==> config.mk <==
export PLATFORM = asap7
export DESIGN_NAME = qa_drv_hc_client_exerciser
export DESIGN_NICKNAME = d
export VERILOG_FILES = /design/src/rtl/qa_drv_hc_pkg.sv /design/src/rtl/qa_drv_hc_seq_checker.sv /design/src/rtl/qa_drv_hc_client_exerciser.sv
export SDC_FILE = /design/constraint.sdc
export NUM_CORES = 1
export LEC_CHECK = 0
export BUFFER_PORTS_ARGS = -buffer_cell BUFx4_ASAP7_75t_R
export CAP_MARGIN = 20
export CORE_AREA = 0.8 0.8 37.2 37.4
export CORNER = BC
export DETAILED_ROUTE_END_ITERATION = 12
export DIE_AREA = 0 0 38 38.2
export GPL_TIMING_DRIVEN = 0
export PLACE_DENSITY = 0.37
export SYNTH_ARGS = -nofsm -noshare
export SYNTH_HDL_FRONTEND = slang
export SYNTH_HIERARCHICAL = 1
export SYNTH_MINIMUM_KEEP_SIZE = 0
export SYNTH_SLANG_ARGS = --single-unit
export TNS_END_PERCENT = 10
==> constraint.sdc <==
# times in ps, capacitances in fF
create_clock -name clk -period 679 [get_ports clk]
set_clock_uncertainty 5 [all_clocks]
set_input_delay 33.95 -clock clk [delete_from_list [all_inputs] [get_ports clk]]
set_output_delay 33.95 -clock clk [all_outputs]
set_load 1 [all_outputs]
==> src/rtl/qa_drv_hc_pkg.sv <==
// Shared types and message-field positions for the host-channel client exerciser.
// A message's low 32 bits are {count[30:0], last}; the CHECK report packs {err[15:0], msg[15:0]}.
package qa_drv_hc_pkg;

    typedef enum logic [1:0] {
        MODE_NOP      = 2'd0,
        MODE_CHECK    = 2'd1,
        MODE_GENERATE = 2'd2,
        MODE_ECHO     = 2'd3
    } t_qa_hc_exer_mode;

    typedef enum logic [2:0] {
        ST_IDLE     = 3'd0,
        ST_CHECK    = 3'd1,
        ST_REPORT   = 3'd2,
        ST_GENERATE = 3'd3,
        ST_ECHO     = 3'd4
    } t_qa_hc_exer_state;

    localparam int MSG_LAST_BIT  = 0;
    localparam int MSG_COUNT_LSB = 1;
    localparam int MSG_COUNT_MSB = 31;

    localparam int RPT_MSG_LSB = 0;
    localparam int RPT_MSG_MSB = 15;
    localparam int RPT_ERR_LSB = 16;
    localparam int RPT_ERR_MSB = 31;

    function automatic logic [31:0] qa_hc_msg(input logic [30:0] count, input logic last);
        return {count, last};
    endfunction

endpackage

==> src/rtl/qa_drv_hc_seq_checker.sv <==
// Sequence checker for a counted down-stream: tracks the expected next count and flags
// per-message errors (sequence break and/or wrong last flag, counted once).
module qa_drv_hc_seq_checker
    import qa_drv_hc_pkg::*;
(
    input  logic        clk,
    input  logic        reset,
    input  logic        i_start,
    input  logic        i_msg_valid,
    input  logic [31:0] i_data,
    output logic        o_err_inc
);

    logic [30:0] r_exp;
    logic        r_first;

    logic [30:0] w_count;
    logic        w_last;
    logic        w_seq_err;
    logic        w_last_err;

    assign w_count = i_data[MSG_COUNT_MSB:MSG_COUNT_LSB];
    assign w_last  = i_data[MSG_LAST_BIT];

    // The first message of a stream only seeds the expectation.
    assign w_seq_err  = !r_first && (w_count != r_exp);
    assign w_last_err = w_last != (w_count == 31'd1);
    assign o_err_inc  = i_msg_valid && (w_seq_err || w_last_err);

    always_ff @(posedge clk) begin
        if (reset || i_start) begin
            r_first <= 1'b1;
            r_exp   <= '0;
        end else if (i_msg_valid) begin
            // Always follow the received count so a single gap costs one error.
            r_first <= 1'b0;
            r_exp   <= w_count - 31'd1;
        end
    end

endmodule

==> src/rtl/qa_drv_hc_client_exerciser.sv <==
// Client-side endpoint of the host-channel test path: checks, generates or echoes
// counted message streams through the to-client/from-client FIFOs.
module qa_drv_hc_client_exerciser
    import qa_drv_hc_pkg::*;
#(
    parameter int DATA_WIDTH = 512,
    parameter int ERR_WIDTH  = 16
) (
    input  logic                  clk,
    input  logic                  reset,
    input  logic                  cfg_start,
    input  logic [1:0]            cfg_mode,
    input  logic [30:0]           cfg_count,
    input  logic [DATA_WIDTH-1:0] rx_fifo_data,
    input  logic                  rx_fifo_rdy,
    output logic                  rx_fifo_enable,
    output logic [DATA_WIDTH-1:0] tx_fifo_data,
    input  logic                  tx_fifo_rdy,
    output logic                  tx_fifo_enable,
    output logic                  busy,
    output logic                  done,
    output logic [ERR_WIDTH-1:0]  err_count,
    output logic [31:0]           msg_count,
    output logic [2:0]            dbg_state
);

    // Handshake: a FIFO transfer happens in a cycle where enable is high; enable is
    // only ever raised while the matching rdy is high, so enable alone marks a transfer.

    t_qa_hc_exer_state r_state;
    t_qa_hc_exer_state w_next_state;

    logic [30:0]          r_cnt;
    logic [ERR_WIDTH-1:0] r_err_count;
    logic [31:0]          r_msg_count;
    logic                 r_done;

    logic [31:0] w_rx_word;
    logic [31:0] w_tx_word;
    logic [15:0] w_err_rpt;
    logic        w_unused_rx_hi;
    logic        w_start;
    logic        w_msg_inc;
    logic        w_chk_valid;
    logic        w_err_inc;
    logic        w_gen_push;

    assign w_rx_word      = rx_fifo_data[31:0];
    assign w_unused_rx_hi = ^rx_fifo_data[DATA_WIDTH-1:32];
    assign w_err_rpt      = 16'(r_err_count);

    assign w_start     = (r_state == ST_IDLE) && (w_next_state != ST_IDLE);
    assign w_chk_valid = (r_state == ST_CHECK) && rx_fifo_enable;
    assign w_gen_push  = (r_state == ST_GENERATE) && tx_fifo_enable;

    always_comb begin
        w_next_state   = r_state;
        rx_fifo_enable = 1'b0;
        tx_fifo_enable = 1'b0;
        w_tx_word      = '0;
        w_msg_inc      = 1'b0;
        case (r_state)
            ST_IDLE: begin
                if (cfg_start) begin
                    case (t_qa_hc_exer_mode'(cfg_mode))
                        MODE_CHECK:    w_next_state = ST_CHECK;
                        MODE_GENERATE: w_next_state = ST_GENERATE;
                        MODE_ECHO:     w_next_state = ST_ECHO;
                        default:       w_next_state = ST_IDLE;
                    endcase
                end
            end
            ST_CHECK: begin
                rx_fifo_enable = rx_fifo_rdy;
                w_msg_inc      = rx_fifo_rdy;
                if (rx_fifo_rdy && w_rx_word[MSG_LAST_BIT]) begin
                    w_next_state = ST_REPORT;
                end
            end
            ST_REPORT: begin
                tx_fifo_enable = tx_fifo_rdy;
                w_tx_word[RPT_ERR_MSB:RPT_ERR_LSB] = w_err_rpt;
                w_tx_word[RPT_MSG_MSB:RPT_MSG_LSB] = r_msg_count[15:0];
                if (tx_fifo_rdy) begin
                    w_next_state = ST_IDLE;
                end
            end
            ST_GENERATE: begin
                tx_fifo_enable = tx_fifo_rdy;
                w_msg_inc      = tx_fifo_rdy;
                w_tx_word      = qa_hc_msg(r_cnt, r_cnt == 31'd1);
                if (tx_fifo_rdy && (r_cnt == 31'd1)) begin
                    w_next_state = ST_IDLE;
                end
            end
            ST_ECHO: begin
                rx_fifo_enable = rx_fifo_rdy && tx_fifo_rdy;
                tx_fifo_enable = rx_fifo_rdy && tx_fifo_rdy;
                w_msg_inc      = rx_fifo_rdy && tx_fifo_rdy;
                w_tx_word      = w_rx_word;
                if (rx_fifo_rdy && tx_fifo_rdy && w_rx_word[MSG_LAST_BIT]) begin
                    w_next_state = ST_IDLE;
                end
            end
            default: w_next_state = ST_IDLE;
        endcase
    end

    always_ff @(posedge clk) begin
        if (reset) begin
            r_state     <= ST_IDLE;
            r_cnt       <= '0;
            r_err_count <= '0;
            r_msg_count <= '0;
            r_done      <= 1'b0;
        end else begin
            r_state <= w_next_state;
            r_done  <= (r_state != ST_IDLE) && (w_next_state == ST_IDLE);
            if (w_start) begin
                r_err_count <= '0;
                r_msg_count <= '0;
                r_cnt       <= (cfg_count == 31'd0) ? 31'd1 : cfg_count;
            end else begin
                if (w_msg_inc) begin
                    r_msg_count <= r_msg_count + 32'd1;
                end
                if (w_err_inc && (r_err_count != {ERR_WIDTH{1'b1}})) begin
                    r_err_count <= r_err_count + 1'b1;
                end
                if (w_gen_push) begin
                    r_cnt <= r_cnt - 31'd1;
                end
            end
        end
    end

    qa_drv_hc_seq_checker u_seq_checker (
        .clk         (clk),
        .reset       (reset),
        .i_start     (w_start),
        .i_msg_valid (w_chk_valid),
        .i_data      (w_rx_word),
        .o_err_inc   (w_err_inc)
    );

    assign tx_fifo_data = {{(DATA_WIDTH-32){1'b0}}, w_tx_word};
    assign busy         = (r_state != ST_IDLE);
    assign done         = r_done;
    assign err_count    = r_err_count;
    assign msg_count    = r_msg_count;
    assign dbg_state    = r_state;

endmodule

==> flow_summary.json, run 1 <==
{
  "outcome": "finished, final reports clean",
  "die_h_um": 38.2,
  "vias": 12600,
  "clkLatencyLatePin_ps": 63,
  "peakVddDrop_mv": 2.72,
  "port_buffers": 156,
  "gr-usage-m4_pct": 3.58,
  "drt-m2-wl_um": 2480,
  "layout_common_cells": "571 x BUFx2, 480 x TIELOx1, 156 x BUFx4",
  "antenna_cells": 0,
  "power.density_nw_per_um2": 5000,
  "numCtsBuffers": 17,
  "ctsLongestPathBuffers": 2,
  "ys_warn_count": 33,
  "synth_ff_type": "DFFHQNx1",
  "fmax_ghz": 2.91,
  "slew-limit-headroom_pct": 81.5,
  "h-tree-depth": 4,
  "hold_path.class": "primary input to flip-flop",
  "fill_cells": 5560,
  "first_iter_violations": 177,
  "cp-start-kind": "flip-flop",
  "die_w_um": 38,
  "setup_viol": 0,
  "finalMaxSlewViolations": 0,
  "gr-usage-all-layers_pct": 4.91,
  "cp-end-kind": "flip-flop",
  "mostFrequentLayoutCell": "BUFx2",
  "synthArstFlopShare_pct": 0,
  "period_needed_ps": 344,
  "ys_ff_latch": 115,
  "drive_gt1_share_pct": 47.4,
  "grt_max_degree": 17,
  "nets": 2597,
  "synth.yosys.seq_area_share_pct": 23.2,
  "wl_m4_um": 883,
  "wl_um": 6090,
  "syn_area_um2": 145,
  "r2r_slack_ps": 335,
  "num_rows": 135,
  "critPathRequiredTime_ps": 722,
  "wl_m3_um": 2460,
  "syn_area_per_cell_um2": 0.108,
  "grt_busiest_layer": "M2",
  "cp.arrival_ps": 386,
  "grt_pass1_vias": 11400,
  "power_mw": 1.01,
  "numClockSinks": 115,
  "drc": 0,
  "postCtsSetupBuffers": 0,
  "dpl_worst_slack_ps": 339,
  "gp_congestion": 0.537,
  "use_m2_pct": 10.7,
  "hold_violations": 0,
  "maxCapViolations": 0,
  "root_buffer": "BUFx8",
  "hpwl_um": 5260,
  "fin_tns_setup_ps": 0,
  "dr.pass1.iters": 4,
  "vias_per_cell": 5.24,
  "clkTransAtPathRegs_ps": 9,
  "synth.distinct_cells": 44,
  "rsz0062_at_grt": "no",
  "tightest_slew_ps": 59.1,
  "core_um2": 1320,
  "antenna_left": 0,
  "area_growth_pct": 39.6,
  "worstPathMaxFanout": 11,
  "grt_pass1_wl_um": 8190,
  "cts_tree": "done",
  "layout_setup_ws_ps": 335,
  "start_util_pct": 10.9,
  "crit_type": "flip-flop to flip-flop",
  "die_area_um2": 1450,
  "timing.final.crit_share_pct": 50.6,
  "pin_count": 1117,
  "synthCells": 1344,
  "overflow": 0,
  "routedWlPerCell_um": 2.54,
  "hold_slack_ps": 2.87,
  "cellLeakagePower_nw": 129,
  "m3_usage_pct": 8.53
}
## per-layer routing
| layer | share of wire (%) | vias to the layer above |
|---|---|---|
| M7 | 0 | - |
| M6 | 0 | 0 |
| M5 | 4.3 | 8 |
| M4 | 14 | 269 |
| M3 | 40 | 991 |
| M2 | 41 | 6328 |
| M1 | - | 4966 |
## through the flow
stage               cells  area [um2]  util (%)
floorplan            1823         166         -
global placement     2317         191      14.4
detailed placement   2317         191      14.4
CTS                  2397         202      15.2
global route         2398         202      15.2
finish               2398         202      15.2
## flip-flops by register name (all words and copies together) (netlist names)
register and flops:
msg_count 32, err_count 16, r_cnt 31, u_seq_checker/r_first 1, done 1, dbg_state 3, u_seq_checker/r_exp 31
## layout make-up
class	instances	area (um2)	share of cell area, %
buffer	533	39.4	19.5
clock buffer	26	6.46	3.20
clock inverter	6	0.496	0.246
inverter	95	4.20	2.08
multi-input combinational	600	67.5	33.4
sequential	115	33.5	16.6
tap	338	9.86	4.88
tie	480	21.0	10.4
timing repair buffer	205	19.5	9.65
## Yosys cell counts, types with 3 or more instances
| cell type | instances | area share, % |
|---|---|---|
| AND2x2 | 40 | 2.4 |
| AND3x1 | 49 | 3.0 |
| AND3x2 | 3 | 0.21 |
| AND4x1 | 15 | 1.1 |
| AO21x1 | 48 | 2.9 |
| AO22x1 | 65 | 5.9 |
| AO32x1 | 16 | 1.3 |
| AOI211x1 | 6 | 0.73 |
| AOI21x1 | 45 | 3.6 |
| AOI22x1 | 6 | 0.60 |
| BUFx2 | 519 | 26 |
| BUFx3 | 7 | 0.42 |
| BUFx4f | 3 | 0.24 |
| BUFx6f | 4 | 0.40 |
| DFFHQNx1 | 115 | 23 |
| INVx1 | 93 | 2.8 |
| NAND2x1 | 25 | 1.5 |
| NOR2x1 | 12 | 0.73 |
| OA211x2 | 11 | 0.89 |
| OA21x2 | 34 | 2.4 |
| OAI21x1 | 23 | 1.9 |
| OR2x2 | 22 | 1.3 |
| OR3x1 | 31 | 1.9 |
| OR3x2 | 4 | 0.28 |
| OR4x1 | 32 | 2.3 |
| OR4x2 | 7 | 0.56 |
| OR5x1 | 13 | 1.0 |
| XNOR2x1 | 3 | 0.36 |
| XNOR2x2 | 53 | 5.9 |
| XOR2x2 | 21 | 2.3 |
## what timing repair did
action | in CTS | in global routing
endpoints found under the hold margin | 42 | 1
hold buffers | 48 | 1
endpoints found under the setup margin | 0 | 0
gates resized for setup | 0 | 0
## path summary, 6_finish.rpt
path                                      start                              endpoint  cells past startpoint
max reg2reg             dbg_state[0]$_SDFF_PP0_  u_seq_checker/r_exp[10]$_SDFFE_PP0P_                     12
max                     dbg_state[0]$_SDFF_PP0_  u_seq_checker/r_exp[10]$_SDFFE_PP0P_                     12
min reg2reg  u_seq_checker/r_first$_SDFFE_PP1P_    u_seq_checker/r_first$_SDFFE_PP1P_                      1
min                               cfg_count[18]                r_cnt[18]$_SDFFE_PP0P_                      3
## power breakdown
| part | total [mW] | internal, mW | leakage (nW) | switching (mW) |
|---|---|---|---|---|
| sequential | 0.297 | 0.280 | 18.9 | 0.0171 |
| combinational | 0.300 | 0.150 | 104 | 0.151 |
| clock | 0.411 | 0.270 | 6.66 | 0.142 |
| total | 1.01 | 0.699 | 129 | 0.309 |
## critical path, stage by stage, from the launching register on
cell and delay [ps]:
DFFHQNx1 41, BUFx4f 22, AND2x2 17, OA211x2 26, AO221x1 28, OA31x2 22, BUFx3 23, BUFx3 27
OR2x2 22, BUFx2 21, BUFx2 31, AO21x1 23, AOI21x1 9
## cell families (layout without fill, tap and decap cells)
logic type | Yosys count | in the layout | synth area share [%]
DFF | 115 | 115 | 23.2
and+or+nand+nor | 265 | 265 | 17.4
other | 1 | 480 | 0.0302
xor gates and xnor gates | 77 | 77 | 8.57
buffers and inverters | 628 | 865 | 30.1
AOI/OAI and AO/OA | 258 | 258 | 20.7
Power figures use the tool's default switching activity.
==> run 2: changes to the inputs <==
--- a/config.mk
+++ b/config.mk
@@ -5,14 +5,15 @@
 export SDC_FILE = /design/constraint.sdc
 export NUM_CORES = 1
 export LEC_CHECK = 0
+export ABC_AREA = 1
 export BUFFER_PORTS_ARGS = -buffer_cell BUFx4_ASAP7_75t_R
 export CAP_MARGIN = 20
-export CORE_AREA = 0.8 0.8 37.2 37.4
+export CORE_AREA = 0.8 0.8 37.4 37.6
 export CORNER = BC
 export DETAILED_ROUTE_END_ITERATION = 12
-export DIE_AREA = 0 0 38 38.2
+export DIE_AREA = 0 0 38.2 38.4
 export GPL_TIMING_DRIVEN = 0
-export PLACE_DENSITY = 0.37
+export PLACE_DENSITY = 0.39
 export SYNTH_ARGS = -nofsm -noshare
 export SYNTH_HDL_FRONTEND = slang
 export SYNTH_HIERARCHICAL = 1
==> constraint.sdc (replaced) <==
# times in ps, capacitances in fF
create_clock -name clk -period 331 [get_ports clk]
set_clock_uncertainty 5 [all_clocks]
set_input_delay 16.55 -clock clk [delete_from_list [all_inputs] [get_ports clk]]
set_output_delay 16.55 -clock clk [all_outputs]
set_load 1 [all_outputs]
==> flow_summary.json, run 2 <==
{
  "worstPathMaxFanout": 10,
  "overflow": 0,
  "cp-start-kind": "flip-flop",
  "peakVddDrop_mv": 5.18,
  "vias_per_cell": 5.22,
  "clkTransAtPathRegs_ps": 10,
  "grt_pass1_vias": 12900,
  "clkLatencyLatePin_ps": 63,
  "antenna_cells": 0,
  "crit_slowest_cell": "DFFHQNx1",
  "dr.pass1.iters": 4,
  "gr-usage-all-layers_pct": 5.12,
  "routedWlPerCell_um": 2.33,
  "cp.arrival_ps": 366,
  "hpwl_um": 5430,
  "start_util_pct": 12.3,
  "synthCells": 1569,
  "drc": 0,
  "hold_violations": 0,
  "root_buffer": "BUFx8",
  "synthArstFlopShare_pct": 0,
  "grt_pass1_wl_um": 8770,
  "cp_slowest_stage_delay_ps": 48,
  "num_rows": 136,
  "synth.top_cell.area_share_pct": 22.6,
  "synth.distinct_cells": 42,
  "critPathRequiredTime_ps": 374,
  "wl_um": 6390,
  "numClockSinks": 115,
  "die_h_um": 38.4,
  "timing.final.crit_share_pct": 97.7,
  "cp-end-kind": "flip-flop",
  "layout_common_cells": "672 x BUFx2, 480 x TIELOx1, 156 x BUFx4",
  "fill_cells": 5836,
  "fmax_ghz": 3.09,
  "die_w_um": 38.2,
  "core_um2": 1340,
  "nets": 2944,
  "outcome": "finished, final reports clean",
  "hold_slack_ps": 0.265,
  "port_buffers": 156,
  "rsz0062_at_grt": "yes",
  "tightest_slew_ps": 71.3,
  "multi_input_area_um2": 85.6,
  "crit_type": "flip-flop to flip-flop",
  "slew-limit-headroom_pct": 77.7,
  "maxCapViolations": 0,
  "drive_gt1_share_pct": 45.4,
  "vias": 14300,
  "final_area_um2": 233,
  "ctsLongestPathBuffers": 2,
  "crit_top_cell": "NAND2x2",
  "setup_viol": 0,
  "synth_ff_type": "DFFHQNx1",
  "crit_chain": "AND3x1 -> BUFx3 -> NAND2x2 -> NOR2x1 -> AO21x2 -> NOR2x2 -> NAND2x2 -> NAND2x2 -> BUFx6f -> INVx4 -> BUFx12f -> NOR2x2 -> INVx4 -> BUFx4f -> AO21x1 -> AOI21x1",
  "syn_area_um2": 165,
  "first_iter_violations": 186,
  "gp_congestion": 0.548,
  "grt_max_degree": 17,
  "netlist_top_cells_count": "511 x BUFx2, 139 x INVx1, 127 x NAND2x1, 115 x DFFHQNx1, 115 x NOR2x1",
  "period_needed_ps": 323,
  "area_growth_pct": 41.8,
  "regArea_um2": 33.6,
  "yosys-top-cells-area": "BUFx2 23%, DFFHQNx1 20%, AOI21x1 7.6%",
  "syn_area_per_cell_um2": 0.105,
  "synth.yosys.seq_area_share_pct": 20.4,
  "cellLeakagePower_nw": 150,
  "pin_count": 1117,
  "die_area_um2": 1470,
  "mostFrequentLayoutCell": "BUFx2",
  "yosysMostFrequentCell": "BUFx2",
  "numCtsBuffers": 17,
  "power.density_nw_per_um2": 10500,
  "ys_warn_count": 33,
  "hold_path.class": "primary input to flip-flop",
  "synth_top_area_cell": "BUFx2",
  "h-tree-depth": 4,
  "ys_ff_latch": 115,
  "cts_tree": "done",
  "post_dp_cell_area_um2": 211,
  "largest_reg_flops": 32,
  "finalMaxSlewViolations": 0,
  "antenna_left": 0
}
==> run 2: cell count changes after synthesis, sizes merged, moves of 23 or more <==
cell   before  now
INV        95  147
AO22       65    0
AO221       2   25
XOR2       21   44
AOI21      45  107
NOR2       14  127
OR3        37    1
NAND2      25  140
==> run 2: critical path: cells and delay by family, from the launching register on <==
kind                   cells  cell delay, ps
buffers and inverters      6             100
AOI/OAI and AO/OA          3              51
and+or+nand+nor            7              90
DFF                        1              48
==> run 2: report_power, final <==
| part | switching [mW] | leakage (nW) | total (mW) | internal, mW |
|---|---|---|---|---|
| combinational | 0.441 | 122 | 0.809 | 0.368 |
| clock | 0.321 | 8.56 | 1.03 | 0.707 |
| sequential | 0.0302 | 19.0 | 0.605 | 0.574 |
==> run 2: cell families (layout without fill, tap and decap cells) <==
family | Yosys count | after routing | synth area share [%]
buffers and inverters | 671 | 1030 | 27.6
and+or+nand+nor | 435 | 435 | 25.9
AOI/OAI and AO/OA | 269 | 269 | 18.4
DFF | 115 | 115 | 20.4
xor gates and xnor gates | 78 | 78 | 7.62
other | 1 | 480 | 0.0266
==> run 2: area by class of cell <==
type / count / area share, %
clock inverters: 8 / 0.506
well taps: 341 / 4.26
clock buffers: 24 / 3.36
repair buffers: 327 / 12.2
multi-input cells: 782 / 36.7
flip-flops and latches: 115 / 14.4
plain buffers: 524 / 16.7
inverters: 147 / 2.87
tie cells: 480 / 9.00
==> run 2: repair_timing <==
action / CTS / global route
hold buffers: 165 / 0
setup buffers: 1 / 5
gates resized for setup: 9 / 8
pin swaps: 1 / 1
endpoints found under the hold margin: 64 / 0
endpoints found under the setup margin: 43 / 33
==> run 2: through the flow <==
stage	util [%]	cells	setup WS (ps)	total power, mW	setup TNS [ps]
after floorplan	-	2048	17.8	1.22	0
after global placement	15.7	2545	-44.5	1.36	-1091
after detailed placement	15.7	2545	-42.9	1.35	-1101
after CTS	17.3	2743	1.79	2.45	0
after global routing	17.4	2748	-0.471	2.52	-0.937
final	17.4	2748	7.67	2.44	0
==> run 2: path summary, 6_finish.rpt <==
check / start / to / slack [ps] / depth (start not counted)
setup / recovery: dbg_state[0]$_SDFF_PP0_ / u_seq_checker/r_exp[25]$_SDFFE_PP0P_ / 8 / 16
hold reg to reg: u_seq_checker/r_first$_SDFFE_PP1P_ / u_seq_checker/r_first$_SDFFE_PP1P_ / 32 / 1
setup reg to reg: dbg_state[0]$_SDFF_PP0_ / u_seq_checker/r_exp[25]$_SDFFE_PP0P_ / 8 / 16
hold / removal: cfg_count[0] / r_cnt[0]$_SDFFE_PP0P_ / 0.3 / 5
==> run 2: per-layer routing <==
metal  global-route usage (%)  routed length, um  vias up
M7                          0                  0        -
M6                          0                  0        0
M5                       1.11                246        0
M4                       3.19                797      245
M3                       8.62               2520     1079
M2                       12.4               2830     7306
M1                          -                  -     5710
==> run 3: changes to the inputs <==
--- a/config.mk
+++ b/config.mk
@@ -10,6 +10,7 @@
 export CAP_MARGIN = 20
 export CORE_AREA = 0.8 0.8 37.4 37.6
 export CORNER = BC
+export CTS_BUF_LIST = BUFx16f_ASAP7_75t_R
 export DETAILED_ROUTE_END_ITERATION = 12
 export DIE_AREA = 0 0 38.2 38.4
 export GPL_TIMING_DRIVEN = 0
==> flow_summary.json, run 3 (same netlist as run 2, synthesis figures left out) <==
{
  "outcome": "finished, final reports clean",
  "wl_um": 6320,
  "power_mw": 2.33,
  "setup_viol": 0,
  "drive_gt1_share_pct": 43.9,
  "clkTransAtPathRegs_ps": 11,
  "worstPathMaxFanout": 10,
  "mostFrequentLayoutCell": "BUFx2",
  "crit_type": "flip-flop to flip-flop",
  "dr.pass1.iters": 4,
  "die_h_um": 38.4,
  "power.density_nw_per_um2": 10200,
  "cts_tree": "done",
  "vias": 14000,
  "slew-limit-headroom_pct": 77.5,
  "overflow": 0,
  "tightest_slew_ps": 71.9,
  "critPathRequiredTime_ps": 369,
  "final_core_util_pct": 17.0,
  "clkLatencyLatePin_ps": 51,
  "wl_m4_um": 838,
  "root_buffer": "BUFx16f",
  "grt_max_degree": 20,
  "rsz0062_at_grt": "yes",
  "largest_reg_flops": 32,
  "cellLeakagePower_nw": 146,
  "finalMaxSlewViolations": 0,
  "timing.final.crit_share_pct": 97.3,
  "area_growth_pct": 38.4,
  "pin_count": 1117,
  "wl_m3_um": 2470,
  "port_buffers": 156,
  "hpwl_um": 5430,
  "hold_violations": 0,
  "ctsLongestPathBuffers": 2,
  "gr-usage-all-layers_pct": 5.06,
  "num_rows": 136,
  "grt_pass1_wl_um": 8650,
  "layout_common_cells": "602 x BUFx2, 480 x TIELOx1, 156 x BUFx4",
  "die_area_um2": 1470,
  "h-tree-depth": 4,
  "period_needed_ps": 322,
  "antenna_left": 0,
  "r2r_slack_ps": 9,
  "gp_congestion": 0.548,
  "numCtsBuffers": 17,
  "fmax_ghz": 3.10,
  "vias_per_cell": 5.22,
  "core_um2": 1340,
  "cp-start-kind": "flip-flop",
  "routedWlPerCell_um": 2.36,
  "cp-end-kind": "flip-flop",
  "hold_path.class": "primary input to flip-flop",
  "first_iter_violations": 208,
  "antenna_cells": 0,
  "start_util_pct": 12.3,
  "nets": 2877,
  "grt_pass1_vias": 12600,
  "die_w_um": 38.2,
  "drc": 0,
  "maxCapViolations": 0,
  "cp.arrival_ps": 360,
  "peakVddDrop_mv": 4.94,
  "numClockSinks": 115,
  "drt-m2-wl_um": 2750
}
## run 3: cell count changes in the layout (fill, tap and decap cells not counted)
cell / previous run / this run
BUFx16f: 16 / 22
BUFx12: 1 / 0
DFFHQNx1: 111 / 110
BUFx6f: 4 / 5
BUFx24: 5 / 0
BUFx8: 1 / 0
BUFx4f: 4 / 2
INVx2: 7 / 9
DFFHQNx2: 4 / 5
BUFx2: 672 / 602
BUFx3: 15 / 18
## run 3: where the power goes
part           internal, mW  switching (mW)
Clock                 0.623           0.322
Combinational         0.351           0.434
Sequential            0.575          0.0295
## run 3: area by class of cell
cell class	count	area (um2)
clock inverters	10	1.30
plain buffers	523	38.9
inverters	147	6.69
clock buffers	22	7.06
tie cells	480	21.0
fillers	5790	1110
flip-flops and latches	115	33.6
well taps	341	9.94
multi-input cells	782	85.6
repair buffers	261	23.7
## run 3: timing repair
item,in CTS,in global routing
resized for setup,6,11
setup buffers,0,11
pin swaps,0,6
hold buffers,94,0
hold endpoints to repair,58,0
endpoints found under the setup margin,43,30
## run 3: through the flow
| step | hold WS, ps | setup WS (ps) | instance area [um2] | TNS [ps] | instances |
|---|---|---|---|---|---|
| detailed placement | 32.2 | -42.9 | 211 | -1101 | 2545 |
| finish | 5.73 | 8.80 | 228 | 0 | 2681 |
| global route | 3.97 | -1.41 | 228 | -8.17 | 2681 |
| floorplan | 11.8 | 17.8 | 185 | 0 | 2048 |
| CTS | 0.229 | -6.52 | 227 | -84.9 | 2670 |
| global placement | 32.1 | -44.5 | 211 | -1091 | 2545 |
## run 3: final timing paths
kind / depth (start not counted) / to / from
worst min-delay path: 4 / u_seq_checker/r_exp[9]$_SDFFE_PP0P_ / rx_fifo_data[10]
worst max-delay path: 16 / u_seq_checker/r_exp[25]$_SDFFE_PP0P_ / r_cnt[19]$_SDFFE_PP0P_
worst min register to register: 1 / u_seq_checker/r_first$_SDFFE_PP1P_ / u_seq_checker/r_first$_SDFFE_PP1P_
worst max register to register: 16 / u_seq_checker/r_exp[25]$_SDFFE_PP0P_ / r_cnt[19]$_SDFFE_PP0P_
## run 3: metal layers
layer  GRT usage, %  part of all wire, %  up-vias
M4             3.40                   13      242
M7                0                    0        -
M6                0                    0        0
M1                -                    -     5577
M2             12.0                   43     7123
M3             8.46                   39     1040
M5             1.17                  4.1        0
## run 3: critical path, stage by stage, from the launching register on
cell	delay (ps)
DFFHQNx1	44
NAND2x1	17
NOR2x1	16
NAND2x2	17
NOR2x2	13
NAND3x1	17
AOI21x1	19
NAND2x2	18
NAND2x2	11
BUFx6f	19
INVx4	11
BUFx12f	16
NOR2x2	16
INVx4	15
BUFx4f	21
AO21x1	15
AOI21x1	7
